<file path="src/rtl/itoh_tsuji_ctrl_if.sv">
// Control bundle between the Itoh-Tsuji sequencer (master) and the
// datapath / multiplier / host side (slave).
interface itoh_tsuji_ctrl_if;
    logic       start;
    logic       mul_ack;
    logic       busy;
    logic       done;
    logic       err;
    logic       ld_en;
    logic       sq_en;
    logic       acc_ld;
    logic       mul_req;
    logic [1:0] rd_sel;
    logic [1:0] wr_sel;
    logic [2:0] step;

    modport master (
        input  start, mul_ack,
        output busy, done, err, ld_en, sq_en, acc_ld, mul_req,
               rd_sel, wr_sel, step
    );

    modport slave (
        output start, mul_ack,
        input  busy, done, err, ld_en, sq_en, acc_ld, mul_req,
               rd_sel, wr_sel, step
    );
endinterface

</file>
<file path="src/rtl/itoh_tsuji_ctrl.sv">
// Sequencer for GF(2^8) inversion via the addition chain 1,2,3,6,7:
// a^-1 = (beta_7)^2. Pure control; never touches field data.
module itoh_tsuji_ctrl #(
    parameter int MUL_TO = 16,
    parameter int TO_W   = 5
) (
    input  logic               CLK,
    input  logic               RST_N,
    itoh_tsuji_ctrl_if.master  bus
);

    typedef enum logic [3:0] {
        S_IDLE, S_LOAD, S_SQR, S_RD, S_MUL, S_WR, S_FINAL, S_DONE, S_ERR
    } state_t;

    state_t          state_q, state_d;
    logic [2:0]      step_q,  step_d;
    logic [1:0]      sq_q,    sq_d;
    logic [TO_W-1:0] to_q,    to_d;
    logic            err_q,   err_d;

    logic [1:0]      sq_last;
    logic [1:0]      ops;

    localparam logic [TO_W-1:0] TO_LAST = TO_W'(MUL_TO - 1);

    // Chain table: step 3 squares three times and multiplies by beta_3 in slot1
    assign sq_last = (step_q == 3'd3) ? 2'd2 : 2'd0;
    assign ops     = (step_q == 3'd3) ? 2'b01 : 2'b00;

    always_ff @(posedge CLK or negedge RST_N) begin
        if (!RST_N) begin
            state_q <= S_IDLE;
            step_q  <= 3'd0;
            sq_q    <= 2'd0;
            to_q    <= '0;
            err_q   <= 1'b0;
        end else begin
            state_q <= state_d;
            step_q  <= step_d;
            sq_q    <= sq_d;
            to_q    <= to_d;
            err_q   <= err_d;
        end
    end

    always_comb begin
        state_d = state_q;
        step_d  = step_q;
        sq_d    = sq_q;
        to_d    = '0;
        err_d   = err_q;
        case (state_q)
            S_IDLE: begin
                if (bus.start) begin
                    state_d = S_LOAD;
                    step_d  = 3'd1;
                    err_d   = 1'b0;
                end
            end
            S_LOAD: begin
                state_d = S_SQR;
                sq_d    = 2'd0;
            end
            S_SQR: begin
                if (sq_q == sq_last) begin
                    sq_d    = 2'd0;
                    state_d = S_RD;
                end else begin
                    sq_d = sq_q + 2'd1;
                end
            end
            S_RD: state_d = S_MUL;
            S_MUL: begin
                // Timeout counter only runs here; every other state holds it at 0
                if (bus.mul_ack) begin
                    if (step_q == 3'd2) begin
                        state_d = S_WR;
                    end else if (step_q == 3'd4) begin
                        state_d = S_FINAL;
                    end else begin
                        step_d  = step_q + 3'd1;
                        state_d = S_SQR;
                    end
                end else if (to_q == TO_LAST) begin
                    state_d = S_ERR;
                    err_d   = 1'b1;
                end else begin
                    to_d = to_q + 1'b1;
                end
            end
            S_WR: begin
                step_d  = step_q + 3'd1;
                state_d = S_SQR;
            end
            S_FINAL: state_d = S_DONE;
            S_DONE, S_ERR: begin
                state_d = S_IDLE;
                step_d  = 3'd0;
            end
            default: state_d = S_IDLE;
        endcase
    end

    always_comb begin
        bus.busy    = 1'b0;
        bus.done    = 1'b0;
        bus.ld_en   = 1'b0;
        bus.sq_en   = 1'b0;
        bus.acc_ld  = 1'b0;
        bus.mul_req = 1'b0;
        bus.rd_sel  = 2'b00;
        bus.wr_sel  = 2'b00;
        bus.err     = err_q;
        bus.step    = step_q;
        case (state_q)
            S_LOAD: begin
                bus.busy   = 1'b1;
                bus.ld_en  = 1'b1;
                bus.wr_sel = 2'b10;
            end
            S_SQR: begin
                bus.busy  = 1'b1;
                bus.sq_en = 1'b1;
            end
            S_RD: begin
                bus.busy   = 1'b1;
                bus.rd_sel = ops;
            end
            S_MUL: begin
                // Storage read is registered, so rd_sel must stay put for the whole wait
                bus.busy    = 1'b1;
                bus.mul_req = 1'b1;
                bus.acc_ld  = bus.mul_ack;
                bus.rd_sel  = ops;
            end
            S_WR: begin
                bus.busy   = 1'b1;
                bus.wr_sel = 2'b01;
            end
            S_FINAL: begin
                bus.busy  = 1'b1;
                bus.sq_en = 1'b1;
            end
            S_DONE:  bus.done = 1'b1;
            default: ;
        endcase
    end

endmodule

</file>
<file path="src/flat_wrapper.sv">
// flat-port wrapper written by rule: the top's interface ports become plain ports
module itoh_tsuji_ctrl_flat 
#(
    parameter int MUL_TO = 16,
    parameter int TO_W   = 5
)
  (CLK, RST_N, bus_start, bus_mul_ack, bus_busy, bus_done, bus_err, bus_ld_en, bus_sq_en, bus_acc_ld, bus_mul_req, bus_rd_sel, bus_wr_sel, bus_step);
  itoh_tsuji_ctrl_if bus_i ();
  input  logic CLK;
  input  logic RST_N;
  input wire logic [$bits(bus_i.start)-1:0] bus_start;
  input wire logic [$bits(bus_i.mul_ack)-1:0] bus_mul_ack;
  output wire logic [$bits(bus_i.busy)-1:0] bus_busy;
  output wire logic [$bits(bus_i.done)-1:0] bus_done;
  output wire logic [$bits(bus_i.err)-1:0] bus_err;
  output wire logic [$bits(bus_i.ld_en)-1:0] bus_ld_en;
  output wire logic [$bits(bus_i.sq_en)-1:0] bus_sq_en;
  output wire logic [$bits(bus_i.acc_ld)-1:0] bus_acc_ld;
  output wire logic [$bits(bus_i.mul_req)-1:0] bus_mul_req;
  output wire logic [$bits(bus_i.rd_sel)-1:0] bus_rd_sel;
  output wire logic [$bits(bus_i.wr_sel)-1:0] bus_wr_sel;
  output wire logic [$bits(bus_i.step)-1:0] bus_step;
  assign bus_i.start = bus_start;
  assign bus_i.mul_ack = bus_mul_ack;
  assign bus_busy = bus_i.busy;
  assign bus_done = bus_i.done;
  assign bus_err = bus_i.err;
  assign bus_ld_en = bus_i.ld_en;
  assign bus_sq_en = bus_i.sq_en;
  assign bus_acc_ld = bus_i.acc_ld;
  assign bus_mul_req = bus_i.mul_req;
  assign bus_rd_sel = bus_i.rd_sel;
  assign bus_wr_sel = bus_i.wr_sel;
  assign bus_step = bus_i.step;
  itoh_tsuji_ctrl #(.MUL_TO(MUL_TO), .TO_W(TO_W)) u_core (.CLK(CLK), .RST_N(RST_N), .bus(bus_i));
endmodule
</file>
<file path="config.mk">
export PLATFORM = ihp-sg13g2
export DESIGN_NAME = itoh_tsuji_ctrl_flat
export DESIGN_NICKNAME = d
export VERILOG_FILES = /design/src/rtl/itoh_tsuji_ctrl_if.sv /design/src/rtl/itoh_tsuji_ctrl.sv /design/src/flat_wrapper.sv
export SDC_FILE = /design/constraint.sdc
export NUM_CORES = 1
export LEC_CHECK = 0
export CORE_AREA = 25 25 88 91
export DETAILED_ROUTE_END_ITERATION = 8
export DIE_AREA = 0 0 113 116
export DONT_BUFFER_PORTS = 1
export PLACE_DENSITY_LB_ADDON = 0.08
export SLEW_MARGIN = 10
export SYNTH_ARGS = -nofsm -noshare
export SYNTH_HDL_FRONTEND = slang
export SYNTH_SLANG_ARGS = --single-unit
</file>
<file path="constraint.sdc">
create_clock -name CLK -period 2.9 [get_ports CLK]
set_clock_uncertainty 0.2 [all_clocks]
set_input_delay 0.145 -clock CLK [delete_from_list [all_inputs] [get_ports CLK]]
set_output_delay 0.145 -clock CLK [all_outputs]
set_load 0.05 [all_outputs]
</file>
==> results of run 1 <==
[sequential cells by signal, indices dropped and copies added (netlist names)]
| register | count |
|---|---|
| u_core.sq_q | 2 |
| u_core.state_q | 4 |
| u_core.bus.step | 3 |
| u_core.bus.err | 1 |
| u_core.to_q | 5 |
[cell type report]
| type | count | share of cell area |
|---|---|---|
| tie cells | 1 | 0.004044 |
| clock inverters | 1 | 0.003033 |
| multi-input cells | 85 | 0.4540 |
| flip-flops and latches | 15 | 0.4095 |
| clock buffers | 5 | 0.02528 |
| repair buffers | 14 | 0.07685 |
| inverters | 9 | 0.02730 |
[metal layers]
metal   routed length [µm]  global-route usage  vias up
Metal4                  17                   0        0
Metal3                1477             0.06159       10
Metal5                   0                   0        -
Metal1                   -                   -      428
Metal2                1740             0.08333      395
[Yosys cell counts]
master    number  area (µm²)
tielo          1       7.258
nand2_1       10       72.58
o21ai_1        9       81.65
buf_2          1       9.072
or2_1          6       54.43
and4_1         1       14.52
and2_1         1       9.072
a21o_1         4       50.80
a21oi_1        7       63.50
nor4_1         2       21.77
nand2b_1       1       9.072
a22oi_1        4       43.39
nor2b_1        1       9.072
xor2_1         4       58.06
nor2_1        13       94.35
nand4_1        2       21.77
nor2b_2        1       12.70
nand3b_1       1       12.70
nor2_2         2       21.77
xnor2_1        2       29.03
buf_1          5       36.29
dfrbpq_1      15       734.8
and3_1         2       25.40
buf_4          2       29.03
inv_1          9       48.99
nor3_1         9       81.65
nand3_1        3       27.22
[worst max-delay path: cells and delay by family, from the launching register on]
kind,cells,cell delay (ns)
AOI/OAI and AO/OA,1,0.47
DFF,1,0.39
and+or+nand+nor,1,0.30
[cell families (layout without fill, tap and decap cells)]
logic type / Yosys count / in the layout / synth area share
compound gates: 24 / 24 / 0.1425
xor+xnor: 6 / 6 / 0.05184
buf+inv: 17 / 29 / 0.07344
flops: 15 / 15 / 0.4374
other cells: 1 / 1 / 0.004320
simple gates: 55 / 55 / 0.2905
[path summary, 6_finish.rpt]
path / start / to / slack [ns] / cells after the start
worst max-delay path: u_core.bus.step[1] / bus_rd_sel[0] / 1.21 / 2
worst min-delay path: u_core.to_q[4] / u_core.to_q[4] / 0.09 / 1
worst max register to register: u_core.state_q[2] / u_core.state_q[2] / 1.39 / 5
worst min register to register: u_core.to_q[4] / u_core.to_q[4] / 0.09 / 1
max in group asynchronous: RST_N / u_core.bus.err / 1.71 / 3
min in group asynchronous: RST_N / u_core.bus.step[1] / 0.49 / 2
[power by group through the flow]
stage          Sequential, mW  Clock (mW)  Combinational, mW
2_1_floorplan           0.390           0              0.283
3_3_place_gp            0.396           0              0.325
3_5_place_dp            0.398           0              0.327
4_1_cts                 0.393      0.0848              0.333
5_1_grt                 0.399      0.0974              0.368
6_report                0.393      0.0809              0.334
==> flow_summary.ini, run 1 <==
[power]
power_mw = 0.8087
ir_drop_uv = 3213
seq_power_share = 0.486
p_switching_mw = 0.3290
leakagePower_nw = 142.1
combPwrFrac = 0.413
p_clk_frac = 0.100
intPower_mw = 0.4795
switching_share = 0.4069
p_per_area_nw_per_um2 = 450.7

[sta]
period_share = 0.5819
whs_ns = 0.08673
hold_viol = 0
drv_fanout = 0
setup_viol = 0
finalWorstSetupSlack_ns = 1.213
finalMaxSlewViolations = 0
max_freq_mhz = 592.6
period_needed_ns = 1.687
timing.max_slew.rel_slack = 0.7278
fin_setup_tns_ns = 0
rsz0062_at_grt = false
worstMarginPinSlew_ns = 0.6825

[layout]
finalNetCount = 135
final_cell_area_um2 = 1794
seqCellArea_um2 = 734.8
drive_gt1_frac = 0.06154
syn2layout_area_growth_pct = 6.803
final_common_cell = dfrbpq_1
multi_input_area_um2 = 814.7
antennaDiodeCount = 0
final-instance-count-excl-fill = 130
fillCellCount = 257
mostFrequentLayoutCells = dfrbpq_1, nor2_1, nand2_1, inv_1, buf_1
fin_util = 0.4475

[routing]
avgViaCountPerCell = 6.408
ant_nets = 0
dr.pass1.iters = 4
drt_iter0_drc = 31
wl_per_cell_um = 24.88
drc = 0
wl_um = 3235
vias = 833

[die]
die_area_um2 = 13110
nWellTaps = 0
ios = 18
start_util = 0.4190
die_w_um = 113
rows = 17
die_h_um = 116
core_um2 = 4010

[critical_path]
path_cells = nand3b_1 -> a21oi_1
path_max_fanout = 7
cp.required_ns = 2.56
slowest_stage = a21oi_1
end_kind = primary output
slowest_delay_ns = 0.47
criticalPathCategory = register to primary output
arrival_ns = 1.34
start_kind = register

[grt]
overflow = 0
grt_pass1_wl_um = 5011
grt_max_degree = 16
grt_pass1_vias = 838
grt_use_total = 0.03577
antenna_found_initial = 0

[synthesis]
syn_area_per_cell_um2 = 14.24
ys_seq_area_frac = 0.4374
syn_area_um2 = 1680
synth.ff_latch_count = 15
yosysUniqueCellTypes = 27
syn-num-nets = 122
ys_warn_count = 1
syn_inst = 118

[placement]
dp_cells = 118
place_area_um2 = 1664
pre_cts_ws_ns = 1.402
place_congestion = 0.4814
port_buffers = 0
hpwl_um = 2424

[cts]
cts-root-buf = buf_2
clock_latency_ns = 0.18
cts_buffer_depth = 2
tritoncts = built
cts_hold_buf = 3
htreeDepth = 2
cts_setup_buffers = 0
cts_resized = 0
clkTransAtPathRegs_ns = 0.05
cts_num_sinks = 15
cts_buffers = 5

[run]
maxCapViolations = 0

[run_status]
status = completed

[min_path]
hold_class = register to register
Note: power is estimated with default switching activity, not from simulation.
==> run 2, diff against run 1 <==
==> constraint.sdc (replaced) <==
create_clock -name CLK -period 1.35 [get_ports CLK]
set_clock_uncertainty 0.2 [all_clocks]
set_input_delay 0.0675 -clock CLK [delete_from_list [all_inputs] [get_ports CLK]]
set_output_delay 0.0675 -clock CLK [all_outputs]
set_load 0.05 [all_outputs]
==> run 2 against run 1 <==
Design area increased by 10%. Flip-flop and latch count unchanged. Critical endpoint is now bus_done. Setup slack got worse by 1.1 ns. Sequential power increased by 110%. Via count increased by 1.6%. First-iteration DRC count increased by 71%. Routed wire length increased by 8.5%. Critical path type unchanged.
==> flow_summary.ini, run 2 (synthesis gave the netlist of run 1 again) <==
[run_status]
status = completed

[placement]
hpwl_um = 2555
pre_cts_ws_ns = 0.1076
place_congestion = 0.4821
port_buffers = 0

[layout]
final_common_cell = dfrbpq_1
multi_input_area_um2 = 832.8
finalNetCount = 149
syn2layout_area_growth_pct = 17.82
top_register = u_core.to_q
drive_gt1_frac = 0.1528
fin_util = 0.4937
largest_reg_flops = 5
mostFrequentLayoutCells = dfrbpq_1, buf_1, nor2_1, buf_2
antennaDiodeCount = 0
fillCellCount = 248
seqCellArea_um2 = 734.8

[sta]
finalMaxSlewViolations = 0
rsz0062_at_grt = false
whs_ns = 0.04153
period_share = 0.9416
timing.max_slew.rel_slack = 0.8972
hold_viol = 0
worstMarginPinSlew_ns = 0.2576
fin_setup_tns_ns = 0
setup_viol = 0
finalWorstSetupSlack_ns = 0.07885
period_needed_ns = 1.271
max_freq_mhz = 786.7
drv_fanout = 0

[critical_path]
r2r-end = u_core.sq_q[0]
arrival_ns = 1.00
start_kind = register
end_kind = primary output
r2r_cells = 7
criticalPathCategory = register to primary output
path_max_fanout = 6
cp.required_ns = 1.08
timing.rr.start = u_core.state_q[2]
r2r_slack_ns = 0.10

[routing]
dr.pass1.iters = 4
vias = 846
drt_iter0_drc = 53
ant_nets = 0
avgViaCountPerCell = 5.875
drc = 0
wl_um = 3509
wl_per_cell_um = 24.37

[cts]
clkTransAtPathRegs_ns = 0.06
cts-root-buf = buf_2
tritoncts = built
cts_buffer_depth = 2
cts_num_sinks = 15
clock_latency_ns = 0.19
cts_buffers = 5
htreeDepth = 2

[grt]
grt_max_degree = 16
grt_use_total = 0.03937
antenna_found_initial = 0
overflow = 0
grt_pass1_wl_um = 5637
grt_pass1_vias = 903

[die]
ios = 18
die_h_um = 116
die_area_um2 = 13110
die_w_um = 113
rows = 17
core_um2 = 4010
nWellTaps = 0
start_util = 0.4190

[power]
p_per_area_nw_per_um2 = 958.0
leakagePower_nw = 134.8
ir_drop_uv = 5643

[min_path]
min_delay_path_depth = 4
hold_class = primary input to register
holdPathEnd = u_core.bus.step[1]
worstHoldStart = bus_mul_ack

[run]
maxCapViolations = 0
[run 2: cell types whose count changed in the layout (fill, tap and decap cells not counted)]
cell           previous run  this run
nor3_1                    9         7
buf_1                    10        14
buf_8                     0         3
buf_2                     5        11
nor3_2                    0         2
nor2_2                    2         3
buf_4                     0         2
nor2_1                   13        12
dlygate4sd3_1             4         3
[run 2: report_power, final]
part / switching [mW] / internal [mW]
sequential: 0.0722 / 0.740
combinational: 0.582 / 0.319
clock: 0.108 / 0.0756
[run 2: timing repair]
action,4_1_cts,5_1_grt
setup buffers,0,2
hold buffers,3,0
endpoints found under the setup margin,3,9
endpoints found under the hold margin,25,0
pin swaps,0,1
gates resized for setup,3,7
[run 2: worst max path at each step]
stage,startpoint,end,slack (ns),cells after the start
finish,u_core.state_q[2],bus_done,0.08,5
CTS,u_core.state_q[2],bus_wr_sel[1],0.002,5
global route,u_core.state_q[2],bus_done,0.001,5
floorplan,u_core.bus.step[0],u_core.sq_q[0],0.02,6
detailed placement,u_core.state_q[2],u_core.state_q[0],0.11,6
global placement,u_core.state_q[2],u_core.state_q[0],0.11,6
[run 2: worst max-delay path: stages (launching register included)]
cell,delay [ns]
dfrbpq_1,0.19
buf_1,0.13
buf_4,0.15
nand2b_1,0.09
nor3_2,0.10
buf_4,0.16
[run 2: stage by stage]
| step | total power, mW | cell area (µm²) | std cells |
|---|---|---|---|
| finish | 1.896 | 1980 | 144 |
| global route | 2.023 | 1980 | 144 |
| CTS | 1.861 | 1923 | 140 |
| detailed placement | 1.655 | 1816 | 131 |
| global placement | 1.652 | 1816 | 131 |
| floorplan | 1.457 | 1695 | 118 |
[run 2: layer usage]
metal   vias to the layer above  routed length (µm)  global-route usage
Metal2                      378                1922             0.09810
Metal5                        -                   0                   0
Metal1                      456                   -                   -
Metal3                       12                1523             0.06271
Metal4                        0                  64                   0
[run 2: area by class of cell]
class,instances,share of cell area
multi-input cells,85,0.4207
flip-flops and latches,15,0.3712
inverters,9,0.02475
repair buffers,28,0.1540
clock inverters,1,0.002750
clock buffers,5,0.02291
tie cells,1,0.003666
==> run 3, diff against run 2 <==
--- a/config.mk
+++ b/config.mk
@@ -10,6 +10,7 @@
 export DIE_AREA = 0 0 113 116
 export DONT_BUFFER_PORTS = 1
 export PLACE_DENSITY_LB_ADDON = 0.08
+export SETUP_SLACK_MARGIN = 0.4
 export SLEW_MARGIN = 10
 export SYNTH_ARGS = -nofsm -noshare
 export SYNTH_HDL_FRONTEND = slang
==> run 3 against run 2 <==
Clock-buffer cell count grew 2. Non-clock buffer count rose by 21. Core utilization up 10 points. Critical path type unchanged. Via count increased by 10%. First-iteration DRC count shrank 7.5%. Global-route usage increased by 0.22 points.
==> flow_summary.ini, run 3 (synthesis gave the netlist of run 1 again) <==
[critical_path]
start_kind = register
criticalPathCategory = register to primary output
arrival_ns = 0.95
timing.rr.start = u_core.state_q[2]
r2r_cells = 6
crit_start = u_core.state_q[2]
path_cells = nor2b_2 -> buf_2 -> nand2_2 -> buf_4 -> inv_4 -> buf_8
end_kind = primary output
path_max_fanout = 4
r2r_slack_ns = 0.15
slowest_delay_ns = 0.21
r2r-end = u_core.bus.step[2]
cp.required_ns = 1.08
slowest_stage = dfrbpq_2

[placement]
pre_cts_ws_ns = 0.1250
place_congestion = 0.4739
hpwl_um = 2548
port_buffers = 0
dp_cells = 132
place_area_um2 = 1853

[power]
power_mw = 2.220
combPwrFrac = 0.537
seq_power_share = 0.369
ir_drop_uv = 5398
intPower_mw = 1.353
p_clk_frac = 0.094
switching_share = 0.3904
p_switching_mw = 0.8667
leakagePower_nw = 117.6
p_per_area_nw_per_um2 = 932.5

[layout]
drive_gt1_frac = 0.3653
mostFrequentLayoutCells = buf_1, buf_2, buf_8, o21ai_1
antennaDiodeCount = 0
final-instance-count-excl-fill = 167
fin_util = 0.5937
top_register = u_core.to_q
largest_reg_flops = 5
finalNetCount = 170
final_common_cell = buf_1
final_cell_area_um2 = 2380
syn2layout_area_growth_pct = 41.68

[routing]
dr.pass1.iters = 3
drc = 0
ant_nets = 0
vias = 933
wl_per_cell_um = 22.71
avgViaCountPerCell = 5.587
drt_iter0_drc = 49
wl_um = 3793

[cts]
cts-root-buf = buf_2
cts_buffers = 5
clkTransAtPathRegs_ns = 0.06
htreeDepth = 2
clock_latency_ns = 0.20
cts_num_sinks = 15
cts_buffer_depth = 2
tritoncts = built

[sta]
setup_viol = 0
rsz0062_at_grt = true
finalMaxSlewViolations = 0
fin_setup_tns_ns = 0
max_freq_mhz = 821.7
hold_viol = 0
drv_fanout = 0
timing.max_slew.rel_slack = 0.9077
whs_ns = 0.08681
worstMarginPinSlew_ns = 0.2314
period_share = 0.9015
period_needed_ns = 1.217
finalWorstSetupSlack_ns = 0.1329

[grt]
grt_pass1_vias = 961
antenna_found_initial = 0
grt_pass1_wl_um = 5875
overflow = 0
grt_max_degree = 16
grt_use_total = 0.04157

[run]
maxCapViolations = 0

[run_status]
status = completed

[die]
die_h_um = 116
rows = 17
nWellTaps = 0
die_area_um2 = 13110
die_w_um = 113
core_um2 = 4010
ios = 18
start_util = 0.4190

[min_path]
worstHoldStart = bus_mul_ack
min_delay_path_depth = 5
hold_class = primary input to register
holdPathEnd = u_core.bus.step[2]
run 3: power by group through the flow:
stage / clock, mW / combinational (mW) / sequential (mW)
after floorplan: 0 / 0.718 / 0.850
after global placement: 0 / 0.853 / 0.828
after detailed placement: 0 / 0.852 / 0.828
after CTS: 0.209 / 1.13 / 0.809
after global routing: 0.232 / 1.29 / 0.828
final: 0.208 / 1.19 / 0.819
run 3: cell type report:
cell class                 count  area (µm²)
fill                         228        1629
multi-input combinational     85       914.5
sequential                    15       747.5
timing repair buffer          49       587.9
clock buffer                   7       59.88
inverter                       9       58.06
tie                            1       7.258
clock inverter                 1       5.443
run 3: what timing repair did:
| item | 4_1_cts | 5_1_grt |
|---|---|---|
| endpoints found under the setup margin | 25 | 35 |
| setup buffers | 20 | 2 |
| endpoints found under the hold margin | 25 | 0 |
| gates resized for setup | 36 | 15 |
| pin swaps | 14 | 6 |
| hold buffers | 3 | 0 |
run 3: per-layer routing:
metal	global-route usage	routed length (µm)	vias to the layer above
Metal5	0	0	-
Metal4	0.001758	51	0
Metal3	0.06467	1657	7
Metal2	0.1037	2084	426
Metal1	-	-	500
run 3: worst max path at each step:
stage,cells after the start,slack (ns),to
2_1_floorplan,6,0.14,u_core.sq_q[0]
3_3_place_gp,6,0.15,u_core.bus.step[1]
3_5_place_dp,6,0.12,u_core.bus.step[1]
4_1_cts,6,0.16,bus_mul_req
5_1_grt,6,0.07,bus_mul_req
6_report,6,0.13,bus_mul_req
run 3: critical path: cells and delay by family (launching register included):
family | cells | cell delay, ns
buffers and inverters | 4 | 0.34
AND/OR/NAND/NOR | 2 | 0.21
flip-flops | 1 | 0.21
